`config.mk`:
```
export PLATFORM = ihp-sg13g2
export DESIGN_NAME = seq_alu_flat
export DESIGN_NICKNAME = d
export VERILOG_FILES = /design/src/rtl/seq_alu_if.sv /design/src/rtl/seq_alu.sv /design/src/flat_wrapper.sv
export SDC_FILE = /design/constraint.sdc
export NUM_CORES = 1
export LEC_CHECK = 0
export BUFFER_PORTS_ARGS = -buffer_cell sg13g2_buf_2
export CORE_MARGIN = 25
export CORE_UTILIZATION = 45
export DETAILED_ROUTE_END_ITERATION = 16
export GPL_ROUTABILITY_DRIVEN = 0
export PLACE_DENSITY_LB_ADDON = 0.08
export SYNTH_ARGS = -nofsm -noshare
export SYNTH_HDL_FRONTEND = slang
export SYNTH_SLANG_ARGS = --single-unit
```
`constraint.sdc`:
```
create_clock -name clk -period 3.9 [get_ports clk]
set_clock_uncertainty 0.15 [all_clocks]
set_input_delay 0.195 -clock clk [delete_from_list [all_inputs] [get_ports clk]]
set_output_delay 0.195 -clock clk [all_outputs]
set_load 0.05 [all_outputs]
```
`src/rtl/seq_alu_if.sv`:
```
// -----------------------------------------------------------------------------
// seq_alu_if
// Handshake and data bundle for the sequential ALU.
//   start     request strobe, sampled on rising clk while busy=0
//   op        3-bit opcode, sampled with start
//   input_1   operand A, sampled with start
//   input_2   operand B, sampled with start
//   output_1  registered result
//   carry     registered carry / borrow / multiply-overflow flag
//   zero      registered, high when the loaded result is 0
//   busy      high while a multiply is in progress
//   done      one-cycle pulse in the cycle after a result load
// Modports: master (requester side), slave (ALU side).
// -----------------------------------------------------------------------------
interface seq_alu_if #(
   parameter int WIDTH = 8
);
   logic             start;
   logic [2:0]       op;
   logic [WIDTH-1:0] input_1;
   logic [WIDTH-1:0] input_2;
   logic [WIDTH-1:0] output_1;
   logic             carry;
   logic             zero;
   logic             busy;
   logic             done;

   modport master (
      output start, op, input_1, input_2,
      input  output_1, carry, zero, busy, done
   );

   modport slave (
      input  start, op, input_1, input_2,
      output output_1, carry, zero, busy, done
   );
endinterface

```
`src/rtl/seq_alu.sv`:
```
// -----------------------------------------------------------------------------
// seq_alu
// Registered ALU with a start/done handshake. ADD, SUB and the logic ops
// complete in one clock; MUL is a WIDTH-cycle shift-add sequence. Result and
// flags are held in output registers until the next accepted operation.
// Ports:
//   clk    rising-edge clock
//   rst_n  asynchronous active-low reset
//   bus    seq_alu_if slave modport (start/op/operands in, result/flags out)
// Parameter:
//   WIDTH  operand/result width, 2..32
// -----------------------------------------------------------------------------
module seq_alu #(
   parameter int WIDTH = 8
) (
   input  logic     clk,
   input  logic     rst_n,
   seq_alu_if.slave bus
);

   localparam int CW = $clog2(WIDTH);

   typedef enum logic [2:0] {
      OP_ADD  = 3'b000,
      OP_SUB  = 3'b001,
      OP_AND  = 3'b010,
      OP_OR   = 3'b011,
      OP_XOR  = 3'b100,
      OP_NOT  = 3'b101,
      OP_MUL  = 3'b110,
      OP_PASS = 3'b111
   } op_e;

   typedef enum logic {
      S_IDLE,
      S_MUL
   } state_e;

   op_e                op_in;
   state_e             state;
   logic [CW-1:0]      count;
   logic [WIDTH-1:0]   result_q;
   logic               carry_q;
   logic               zero_q;
   logic               done_q;

   // Multiply datapath: multiplicand shifts left one place per iteration so
   // the current partial product is always aligned with the accumulator.
   logic [2*WIDTH-1:0] mcand;
   logic [WIDTH-1:0]   mplier;
   logic [2*WIDTH-1:0] acc;
   logic [2*WIDTH-1:0] acc_next;
   logic               mul_last;

   // Single-cycle datapath
   logic [WIDTH:0]     ext_sum;
   logic [WIDTH:0]     ext_diff;
   logic [WIDTH-1:0]   alu_res;
   logic               alu_carry;

   logic               accept;

   assign op_in    = op_e'(bus.op);
   assign accept   = (state == S_IDLE) && bus.start;
   assign mul_last = (count == CW'(WIDTH - 1));

   // One extra bit keeps the carry-out / borrow of bit WIDTH-1.
   assign ext_sum  = {1'b0, bus.input_1} + {1'b0, bus.input_2};
   assign ext_diff = {1'b0, bus.input_1} - {1'b0, bus.input_2};

   // NOTE: every signal assigned in an always_comb gets a default before the
   // case, so no path can leave it unassigned and infer a latch.
   always_comb begin
      alu_res   = '0;
      alu_carry = 1'b0;
      case (op_in)
         OP_ADD: begin
            alu_res   = ext_sum[WIDTH-1:0];
            alu_carry = ext_sum[WIDTH];
         end
         OP_SUB: begin
            // Top bit of the wrapped difference is set exactly when A < B.
            alu_res   = ext_diff[WIDTH-1:0];
            alu_carry = ext_diff[WIDTH];
         end
         OP_AND:  alu_res = bus.input_1 & bus.input_2;
         OP_OR:   alu_res = bus.input_1 | bus.input_2;
         OP_XOR:  alu_res = bus.input_1 ^ bus.input_2;
         OP_NOT:  alu_res = ~bus.input_1;
         OP_PASS: alu_res = bus.input_1;
         default: begin
            alu_res   = '0;
            alu_carry = 1'b0;
         end
      endcase
   end

   // Full 2*WIDTH accumulation; after the last iteration this is the exact
   // product, so the overflow flag comes from its untruncated upper half.
   assign acc_next = acc + (mplier[count] ? mcand : '0);

   // NOTE: operand and accumulator registers have no reset. They are always
   // loaded on the accepting edge before anything reads them, and a reset
   // returns the FSM to IDLE where their contents are ignored.
   always_ff @(posedge clk) begin
      if (accept && (op_in == OP_MUL)) begin
         mcand  <= {{WIDTH{1'b0}}, bus.input_1};
         mplier <= bus.input_2;
         acc    <= '0;
      end else if (state == S_MUL) begin
         mcand  <= mcand << 1;
         acc    <= acc_next;
      end
   end

   // NOTE: sequential state uses non-blocking assignments so every register
   // samples pre-edge values regardless of statement order.
   always_ff @(posedge clk or negedge rst_n) begin
      if (!rst_n) begin
         state    <= S_IDLE;
         count    <= '0;
         result_q <= '0;
         carry_q  <= 1'b0;
         zero_q   <= 1'b0;
         done_q   <= 1'b0;
      end else begin
         done_q <= 1'b0;
         case (state)
            S_IDLE: begin
               if (bus.start) begin
                  if (op_in == OP_MUL) begin
                     count <= '0;
                     state <= S_MUL;
                  end else begin
                     result_q <= alu_res;
                     carry_q  <= alu_carry;
                     zero_q   <= (alu_res == '0);
                     done_q   <= 1'b1;
                  end
               end
            end
            S_MUL: begin
               // start is ignored here: no queueing, no operand re-sampling.
               if (mul_last) begin
                  result_q <= acc_next[WIDTH-1:0];
                  carry_q  <= |acc_next[2*WIDTH-1:WIDTH];
                  zero_q   <= (acc_next[WIDTH-1:0] == '0);
                  done_q   <= 1'b1;
                  count    <= '0;
                  state    <= S_IDLE;
               end else begin
                  count <= count + CW'(1);
               end
            end
            default: state <= S_IDLE;
         endcase
      end
   end

   assign bus.output_1 = result_q;
   assign bus.carry    = carry_q;
   assign bus.zero     = zero_q;
   assign bus.done     = done_q;
   assign bus.busy     = (state == S_MUL);

endmodule

```
`src/flat_wrapper.sv`:
```
// flat-port wrapper written by rule: the top's interface ports become plain ports
module seq_alu_flat 
#(
   parameter int WIDTH = 8
)
  (clk, rst_n, bus_start, bus_op, bus_input_1, bus_input_2, bus_output_1, bus_carry, bus_zero, bus_busy, bus_done);
  seq_alu_if #(.WIDTH(WIDTH)) bus_i ();
  input  logic clk;
  input  logic rst_n;
  input wire logic [$bits(bus_i.start)-1:0] bus_start;
  input wire logic [$bits(bus_i.op)-1:0] bus_op;
  input wire logic [$bits(bus_i.input_1)-1:0] bus_input_1;
  input wire logic [$bits(bus_i.input_2)-1:0] bus_input_2;
  output wire logic [$bits(bus_i.output_1)-1:0] bus_output_1;
  output wire logic [$bits(bus_i.carry)-1:0] bus_carry;
  output wire logic [$bits(bus_i.zero)-1:0] bus_zero;
  output wire logic [$bits(bus_i.busy)-1:0] bus_busy;
  output wire logic [$bits(bus_i.done)-1:0] bus_done;
  assign bus_i.start = bus_start;
  assign bus_i.op = bus_op;
  assign bus_i.input_1 = bus_input_1;
  assign bus_i.input_2 = bus_input_2;
  assign bus_output_1 = bus_i.output_1;
  assign bus_carry = bus_i.carry;
  assign bus_zero = bus_i.zero;
  assign bus_busy = bus_i.busy;
  assign bus_done = bus_i.done;
  seq_alu #(.WIDTH(WIDTH)) u_core (.clk(clk), .rst_n(rst_n), .bus(bus_i));
endmodule
```
==> results of run 1 <==
[metal layers]
| metal | vias to the layer above | part of all wire | global-route usage |
|---|---|---|---|
| Metal1 | 2592 | - | - |
| Metal3 | 107 | 0.41 | 0.1057 |
| Metal5 | - | 0 | 0 |
| Metal2 | 2267 | 0.55 | 0.1883 |
| Metal4 | 0 | 0.043 | 0.002562 |
[cell type report]
cell class | instances | area (um^2)
multi-input cells | 563 | 5588
inverters | 27 | 147.0
flip-flops and latches | 55 | 2694
tie cells | 40 | 290.3
repair buffers | 87 | 691.3
clock inverters | 1 | 5.443
clock buffers | 9 | 212.3
fillers | 1221 | 10110
[path summary, 6_finish.rpt]
kind,from,endpoint,slack (ns),cells past startpoint
max,u_core.count[0]$_DFFE_PN0P_,u_core.bus.carry$_DFFE_PN0P_,1.52,14
min,rst_n,u_core.count[0]$_DFFE_PN0P_,0.03,1
max reg2reg,u_core.count[0]$_DFFE_PN0P_,u_core.bus.carry$_DFFE_PN0P_,1.52,14
min reg2reg,u_core.bus.output_1[5]$_DFFE_PN0P_,u_core.bus.output_1[5]$_DFFE_PN0P_,0.14,2
max in group asynchronous,rst_n,u_core.bus.output_1[5]$_DFFE_PN0P_,2.98,3
min in group clk,bus_input_1[0],u_core.mcand[0]$_SDFFCE_PN0P_,0.09,3
[layout by cell type, fill, tap and decap left out, types with 26 or more instances in the layout]
master,instances
o21ai_1,95
nand2_1,85
nor2_1,70
dfrbpq_1,55
buf_1,54
a21oi_1,52
tiehi,40
nor3_1,33
buf_2,33
inv_1,28
nand3_1,26
[registers in the layout, summed over array words and instances (netlist names)]
| register | cells |
|---|---|
| u_core.acc | 16 |
| u_core.mcand | 16 |
| u_core.bus.output_1 | 8 |
| u_core.mplier | 8 |
| u_core.count | 3 |
| u_core.bus.busy | 1 |
| u_core.bus.carry | 1 |
| u_core.bus.done | 1 |
| u_core.bus.zero | 1 |
[cells in the mapped netlist, types with 2 or more instances]
master    number
nor4_2         2
mux4_1         2
xor2_1        11
nor4_1        10
a221oi_1      12
nor2_1        70
buf_1         60
buf_4          7
dfrbpq_1      55
inv_1         27
buf_8          2
buf_2          4
or3_1          6
nor2b_1       10
nand3_1       26
nor3_1        33
nand3b_1       6
and2_1        16
or2_1         15
and3_1         6
nand4_1        4
a21oi_1       52
nand2_1       85
a22oi_1       14
or4_1          3
xnor2_1       19
mux2_1        23
nand2b_1      14
a21o_1        23
o21ai_1       95
[worst max-delay path, cell delays in order (launching register included)]
cell	delay, ns
dfrbpq_1	0.28
mux4_1	0.20
nor2b_2	0.12
a21o_1	0.18
buf_1	0.18
buf_1	0.17
buf_1	0.16
a21oi_1	0.09
nor3_1	0.13
a21oi_1	0.10
o21ai_1	0.06
mux2_1	0.13
nand4_1	0.12
nor2_1	0.09
a221oi_1	0.08
[cell families after synthesis]
kind of cell,share of synthesized area
DFF,0.2975
AOI/OAI and AO/OA,0.2187
muxes,0.05449
and+or+nand+nor,0.2957
xor gates and xnor gates,0.04808
buffers and inverters,0.08474
other,0.0008013
[power groups by stage]
| stage | Clock [mW] | Sequential [mW] | Combinational (mW) |
|---|---|---|---|
| after floorplan | 0 | 1.25 | 0.894 |
| after global routing | 0.337 | 1.28 | 1.33 |
| after CTS | 0.317 | 1.26 | 1.18 |
| after detailed placement | 0 | 1.26 | 1.18 |
| after global placement | 0 | 1.26 | 1.17 |
| final | 0.307 | 1.25 | 1.18 |
==> flow_summary_export.csv, run 1 <==
group,metric,value,unit
outcome,status,"completed",
drt,drt-pass1-iter-count,4,
timing,final-max-slew-violation-count,0,
timing,drv_fanout,0,
placed_design,io_buffers,33,
critical_path,startpoint_type,"flop",
synth,synth-warning-count,1,
global_route,grt_overflow_total,0,
placed_design,dp_hpwl,15.25,mm
synth,synth.top_cells.by_area,"dfrbpq_1 30%, o21ai_1 9.5%, nand2_1 6.8%, nor2_1 5.6%, a21oi_1 5.2%",
pwr,swShare,0.3725,
cells_and_area,final_util,0.4879,
timing,fmax,420.8,MHz
drt,vias_per_cell,6.350,
global_route,first_global_vias,4954,
pwr,ir_drop,5.727,mV
cts,clock_latency,0.18,ns
floorplan,die_width,191.9,um
timing,rsz0062_at_grt,"no",
pwr,clkPwrFrac,0.112,
cells_and_area,stdcell_area,9629,um^2
synth,synth.distinct_cells,37,
timing,final.setup.tns,0,ns
drt,route.detailed.drc,0,
cts,postCtsSetupBuffers,0,
hold_path,min_path_type,"in -> async",
synth,yosysSeqAreaShare,0.2975,
floorplan,taps,0,
cells_and_area,fin_cells,782,
pwr,p_int,1.720,mW
cells_and_area,drive_gt1_frac,0.06394,
global_route,antenna_found_initial,0,
global_route,grt.total_usage,0.07175,
cts,clock_path_buffers,2,
floorplan,dieArea,36810,um^2
drt,dr.first_iter.drc_count,375,
pwr,p_leak,663.7,nW
placed_design,dp_slack,1.547,ns
timing,post-route-min-period,2.377,ns
pwr,finalPower,2.742,mW
synth,ys_ff_latch,55,
synth,avgSynthCellArea,12.60,um^2
pwr,seq_power_share,0.457,
drt,wl_metal2,10.47,mm
cts,numCtsBuffers,9,
drt,avgRoutedWirePerCell,24.48,um
synth,synth_ff_type,"dfrbpq_1",
timing,post-route-period-util,0.6094,
synth,syn_area,9057,um^2
timing,tightest_slew,0.5357,ns
critical_path,cp-end-kind,"flop",
global_route,grt_pass1_wl,30.79,mm
drt,drt_wl_total,19.14,mm
critical_path,crit_required,3.80,ns
critical_path,arrival,2.27,ns
cts,ctsHoldBuffers,0,
drt,metal3WireLength,7.832,mm
placed_design,postPlaceCellArea,9411,um^2
synth,synth_top_cell_by_area,"dfrbpq_1",
pwr,powerDensity,284.8,nW/um^2
timing,finalHoldViolCount,0,
critical_path,crit_fanout,6,
synth,yosysTopAreaCellShare,0.2975,
timing,fin_hold_ws,0.03377,ns
drt,drtAntennaViolNets,0,
pwr,p_switching,1.021,mW
floorplan,core_area,19740,um^2
cells_and_area,n_antenna_cell,0,
global_route,grt_max_degree,9,
cts,clkTransAtPathRegs,0.03,ns
job,maxCapViolCount,0,
floorplan,initial_utilization,0.4589,
cts,post_cts_resized,0,
drt,vias,4966,
floorplan,io_pins,34,
cts,cts_tree,"done",
critical_path,crit_type,"reg -> reg",
timing,setup_viol,0,
cells_and_area,final_nets,805,
floorplan,die_h,191.9,um
cts,cts_num_sinks,55,
pwr,combPwrFrac,0.431,
timing,fin_ws,1.523,ns
placed_design,placed_cells,772,
floorplan,num_rows,37,
synth,synth_cells,719,
drt,dr_wl_metal4,832,um
cts,h-tree-depth,3,
cells_and_area,area_growth,6.310,%
timing,slew_headroom,0.7864,
cts,cts-root-buf,"buf_8",
Note: power is estimated with default switching activity, not from simulation.
==> inputs of run 2 (changes only) <==
ABC_AREA = 1   (was default)
clock period = 2.14 ns   (was 3.9 ns; I/O delays follow)
==> flow_summary_export.csv, run 2 <==
group,metric,value,unit
timing,fin_ws,-0.2184,ns
drt,drtAntennaViolNets,0,
global_route,antenna_found_initial,0,
global_route,first_global_vias,4167,
cells_and_area,final_common_cell,"buf_1",
placed_design,io_buffers,33,
cts,clkTransAtPathRegs,0.05,ns
critical_path,cp-end-kind,"flop",
drt,route.detailed.drc,0,
critical_path,slowest_delay,0.25,ns
synth,synth_top_cell_by_area,"dfrbpq_1",
critical_path,reg2reg_slack,-0.22,ns
drt,vias,4085,
hold_path,hp-start,"bus_start",
timing,finalHoldViolCount,0,
cells_and_area,n_antenna_cell,0,
drt,vias_per_cell,5.354,
hold_path,min_to,"u_core.acc[8]$_SDFFE_PP0P_",
cells_and_area,final_nets,780,
timing,post-route-min-period,2.358,ns
timing,drv_fanout,0,
placed_design,dp_hpwl,12.20,mm
floorplan,io_pins,34,
timing,post-route-period-util,1.102,
pwr,ir_drop,10.78,mV
cts,cts_num_sinks,55,
critical_path,critPathSlowestCell,"dfrbpq_2",
critical_path,reg2reg_depth,26,
drt,wl_metal2,7.873,mm
floorplan,core_area,15040,um^2
cts,clock_path_buffers,2,
cells_and_area,reg.largest.list,"u_core.acc (16), u_core.mcand (16)",
drt,dr_wl_metal4,503,um
cells_and_area,final_util,0.5834,
hold_path,min_path_type,"in -> reg",
cts,clock_latency,0.24,ns
critical_path,cpMostUsedCell,"nand2_2",
global_route,grt.total_usage,0.06807,
pwr,p_leak,425.4,nW
timing,tightest_slew,0.4070,ns
drt,drt_wl_total,15.27,mm
critical_path,startpoint_type,"flop",
floorplan,die_width,175.2,um
synth,ys_ff_latch,55,
synth,synth.top_cells.by_area,"dfrbpq_1 38%, nand2_1 12%, o21ai_1 7.1%, inv_1 6.8%, nor2_1 5.1%",
synth,yosysMostFrequentCell,"nand2_1",
synth,ys_top_cells_by_count,"113 x nand2_1, 88 x inv_1, 55 x dfrbpq_1, 55 x o21ai_1, 50 x nor2_1",
cts,cts_tree,"done",
drt,avgRoutedWirePerCell,20.01,um
synth,syn_area,7054,um^2
synth,avgSynthCellArea,12.49,um^2
drt,metal3WireLength,6.888,mm
critical_path,arrival,2.33,ns
outcome,violations,"negative setup slack",
synth,synth_cells,565,
cells_and_area,fin_cells,763,
cts,cts-root-buf,"buf_4",
critical_path,r2r_start,"u_core.count[0]$_DFFE_PN0P_",
timing,fin_hold_ws,0.09724,ns
critical_path,r2r-end,"u_core.bus.carry$_DFFE_PN0P_",
timing,fmax,424.0,MHz
drt,dr.first_iter.drc_count,225,
synth,yosysTopAreaCellShare,0.3820,
global_route,grt_pass1_wl,24.62,mm
critical_path,crit_type,"reg -> reg",
timing,final-max-slew-violation-count,0,
critical_path,crit_required,2.11,ns
timing,rsz0062_at_grt,"yes",
critical_path,path_buf_inv,0,
global_route,grt_overflow_total,0,
cells_and_area,stdcell_area,8773,um^2
cts,h-tree-depth,3,
floorplan,num_rows,32,
synth,synth.distinct_cells,32,
critical_path,crit_family,"simple AND/OR/NAND/NOR gates",
placed_design,placed_cells,711,
timing,final.setup.tns,-0.7253,ns
drt,drt-pass1-iter-count,4,
placed_design,postPlaceCellArea,8069,um^2
critical_path,crit_fanout,7,
floorplan,dieArea,30700,um^2
cells_and_area,drive_gt1_frac,0.1311,
outcome,status,"finished, violations left",
synth,synth_ff_type,"dfrbpq_1",
timing,setup_viol,6,
floorplan,die_h,175.2,um
cells_and_area,final_cell_mix,"111 x buf_1, 100 x nand2_1, 87 x inv_1",
cells_and_area,area_growth,24.36,%
synth,synth-warning-count,1,
job,maxCapViolCount,0,
critical_path,cp.depth,26,
timing,slew_headroom,0.8377,
hold_path,min_path_cells,5,
global_route,grt_max_degree,9,
floorplan,initial_utilization,0.4691,
pwr,powerDensity,535.4,nW/um^2
cts,numCtsBuffers,9,
floorplan,taps,0,
synth,yosysSeqAreaShare,0.3820,
run 2: cell types whose count changed in the layout (fill, tap and decap cells not counted), sizes merged, moves of 20 or more:
cell,before,now
a21o,24,4
a21oi,53,33
buf,96,158
inv,28,92
nand2,86,131
nor3,34,12
o21ai,95,55
run 2: layout make-up:
type                    instances  area [um^2]
tie cells                      40        290.3
flip-flops and latches         55         2698
inverters                      91        518.9
multi-input cells             401         3696
clock buffers                  15        174.2
fillers                       887         6265
clock inverters                 1        5.443
repair buffers                160         1390
run 2: tightest hold or removal path: stages:
cell     delay [ns]
buf_2          0.06
nor2b_1        0.08
inv_1          0.07
a21oi_1        0.07
a21oi_1        0.04
run 2: layer usage:
layer	share of wire	track usage
Metal2	0.52	0.1647
Metal3	0.45	0.1130
Metal4	0.033	0
Metal5	0	0
run 2: how the worst max path moves through the flow:
stage,from,to,slack [ns]
floorplan,u_core.count[0]$_DFFE_PN0P_,u_core.bus.carry$_DFFE_PN0P_,-0.05
global placement,u_core.count[0]$_DFFE_PN0P_,u_core.bus.carry$_DFFE_PN0P_,-0.13
detailed placement,u_core.count[0]$_DFFE_PN0P_,u_core.bus.carry$_DFFE_PN0P_,-0.22
CTS,u_core.count[0]$_DFFE_PN0P_,u_core.bus.carry$_DFFE_PN0P_,-0.20
global route,u_core.count[0]$_DFFE_PN0P_,u_core.bus.carry$_DFFE_PN0P_,-0.42
finish,u_core.count[0]$_DFFE_PN0P_,u_core.bus.carry$_DFFE_PN0P_,-0.22
run 2: cells by family (layout without fill, tap and decap cells):
logic type             after synthesis  in the layout  share of synthesized area
AND/OR/NAND/NOR                    270            270                     0.3156
AO/OA/AOI/OAI                      111            111                     0.1512
buffers and inverters              108            267                     0.1070
flip-flops                          55             55                     0.3820
XOR/XNOR                            16             16                    0.03292
multiplexers                         4              4                    0.01029
other                                1             40                   0.001029
run 2: power breakdown:
group          internal (mW)  total (mW)  switching [mW]
Combinational          0.776        2.09            1.31
Sequential              2.02        2.19           0.169
Clock                  0.188       0.421           0.233
Total                   2.98        4.70            1.72
run 2: metrics by stage:
stage          worst slack, ns  power [mW]
2_1_floorplan         -0.04687       3.638
3_3_place_gp           -0.1314       4.160
3_5_place_dp           -0.2227       4.195
4_1_cts                -0.2033       4.657
5_1_grt                -0.4192       5.041
6_report               -0.2184       4.697
run 2: repair_timing:
item	CTS	global route
setup buffers	2	18
resized for setup	1	27
pin swaps	4	9
setup endpoints to repair	5	10
hold endpoints to repair	23	0
hold buffers	17	0
==> inputs of run 3 (changes only) <==
CORE_ASPECT_RATIO = 0.5   (was default)
PLACE_DENSITY = 0.66   (was default)
PLACE_DENSITY_LB_ADDON = default   (was 0.08)
==> flow_summary_export.csv, run 3 (synthesis results as in run 2) <==
group,metric,value,unit
cells_and_area,drive_gt1_frac,0.1384,
floorplan,num_rows,23,
timing,rsz0062_at_grt,"yes",
pwr,p_leak,450.5,nW
cells_and_area,final_nets,754,
timing,final-max-slew-violation-count,0,
outcome,status,"finished, violations left",
global_route,grt.total_usage,0.06354,
timing,fmax,420.5,MHz
drt,drt_wl_total,14.70,mm
critical_path,cp-end-kind,"flop",
timing,tightest_slew,0.3512,ns
cells_and_area,final_common_cell,"nand2_1",
critical_path,arrival,2.29,ns
critical_path,path_buf_inv,2,
placed_design,io_buffers,33,
timing,slew_headroom,0.8599,
drt,metal3WireLength,6.411,mm
global_route,grt_overflow_total,0,
cts,cts_num_sinks,55,
cells_and_area,area_growth,22.58,%
floorplan,die_h,138.5,um
critical_path,cpMostUsedCell,"nand2_2",
critical_path,critPathSlowestCell,"dfrbpq_2",
timing,fin_hold_ws,0.01033,ns
floorplan,initial_utilization,0.4606,
drt,drtAntennaViolNets,0,
timing,fin_ws,-0.2380,ns
global_route,antenna_found_initial,0,
pwr,powerDensity,564.8,nW/um^2
cells_and_area,reg.largest.list,"u_core.acc (16), u_core.mcand (16)",
cts,clock_latency,0.18,ns
timing,drv_fanout,0,
critical_path,startpoint_type,"flop",
drt,dr_wl_metal4,566,um
placed_design,placed_cells,700,
global_route,first_global_vias,3987,
outcome,violations,"negative setup slack",
drt,vias,3872,
drt,drt-pass1-iter-count,4,
global_route,grt_pass1_wl,23.66,mm
cells_and_area,fin_cells,737,
floorplan,dieArea,31460,um^2
timing,post-route-period-util,1.111,
drt,route.detailed.drc,0,
timing,setup_viol,6,
critical_path,crit_type,"reg -> reg",
cts,numCtsBuffers,9,
timing,post-route-min-period,2.378,ns
floorplan,io_pins,34,
job,maxCapViolCount,0,
global_route,grt_max_degree,9,
floorplan,core_area,15320,um^2
cells_and_area,final_cell_mix,"97 x nand2_1, 91 x buf_1, 89 x inv_1",
placed_design,dp_slack,-0.1543,ns
hold_path,min_path_type,"in -> reg",
drt,vias_per_cell,5.254,
cts,clkTransAtPathRegs,0.03,ns
critical_path,slowest_delay,0.26,ns
pwr,ir_drop,11.78,mV
critical_path,crit_fanout,8,
cts,cts_tree,"done",
cells_and_area,n_antenna_cell,0,
timing,final.setup.tns,-0.9235,ns
cts,cts-root-buf,"buf_8",
cts,clock_path_buffers,2,
placed_design,dp_hpwl,11.61,mm
floorplan,die_width,227.1,um
cts,h-tree-depth,3,
critical_path,crit_required,2.06,ns
timing,finalHoldViolCount,0,
floorplan,taps,0,
critical_path,crit_family,"simple AND/OR/NAND/NOR gates",
drt,avgRoutedWirePerCell,19.95,um
drt,dr.first_iter.drc_count,176,
drt,wl_metal2,7.724,mm
[run 3: changes by cell type in the layout (fill, tap and decap cells not counted), moves of 2 or more]
cell / before / now
nand2_2: 31 / 34
buf_1: 111 / 91
buf_4: 10 / 2
nand2_1: 100 / 97
inv_1: 87 / 89
dlygate4sd3_1: 17 / 12
buf_8: 0 / 9
inv_2: 3 / 1
buf_2: 37 / 35
[run 3: metal layers]
metal,GRT usage,share of wire,vias up
Metal3,0.1058,0.44,82
Metal2,0.1533,0.53,1635
Metal5,0,0,-
Metal4,0,0.039,0
Metal1,-,-,2155
[run 3: layout make-up]
class                      count  area (um^2)
clock buffer                  15        255.8
inverter                      91        515.3
clock inverter                 1        5.443
sequential                    55         2698
multi-input combinational    401         3723
tie                           40        290.3
timing repair buffer         134         1159
fill                         923         6668
[run 3: stage by stage]
step           utilization  cell area (um^2)  total power, mW
5_1_grt             0.5646              8647            5.228
4_1_cts             0.5567              8526            4.828
3_5_place_dp        0.5215              7987            4.167
2_1_floorplan            -              7345            3.638
3_3_place_gp        0.5215              7987            4.132
6_report            0.5646              8647            4.884
[run 3: path summary, 6_finish.rpt]
check                      cells after the start                          start  slack [ns]                            endpoint
max in group asynchronous                      4                          rst_n        0.97  u_core.bus.output_1[2]$_DFFE_PN0P_
min in group asynchronous                      2                          rst_n        0.35  u_core.bus.output_1[6]$_DFFE_PN0P_
min reg2reg                                    2  u_core.mcand[15]$_SDFFE_PP0P_        0.14       u_core.mcand[15]$_SDFFE_PP0P_
max                                           28    u_core.count[0]$_DFFE_PN0P_       -0.24        u_core.bus.carry$_DFFE_PN0P_
min                                            3                 bus_input_1[5]        0.01           u_core.mcand[5]$_DFFE_PP_
max reg2reg                                   28    u_core.count[0]$_DFFE_PN0P_       -0.24        u_core.bus.carry$_DFFE_PN0P_
[run 3: tightest hold or removal path, delay by kind of cell]
| kind | cells | cell delay, ns |
|---|---|---|
| buffers and inverters | 1 | 0.08 |
| and+or+nand+nor | 2 | 0.11 |
[run 3: where the power goes]
| part | total (mW) | switching (mW) | internal, mW |
|---|---|---|---|
| Clock | 0.606 | 0.263 | 0.343 |
| Combinational | 2.08 | 1.30 | 0.780 |
| Sequential | 2.20 | 0.176 | 2.03 |
| Total | 4.88 | 1.74 | 3.15 |
[run 3: what timing repair did]
| item | 4_1_cts | 5_1_grt |
|---|---|---|
| setup buffers | 8 | 7 |
| pin swaps | 6 | 16 |
| resized for setup | 7 | 23 |
| hold endpoints to repair | 15 | 0 |
| hold buffers | 12 | 0 |
| endpoints found under the setup margin | 5 | 13 |
| gates cloned | 0 | 0 |
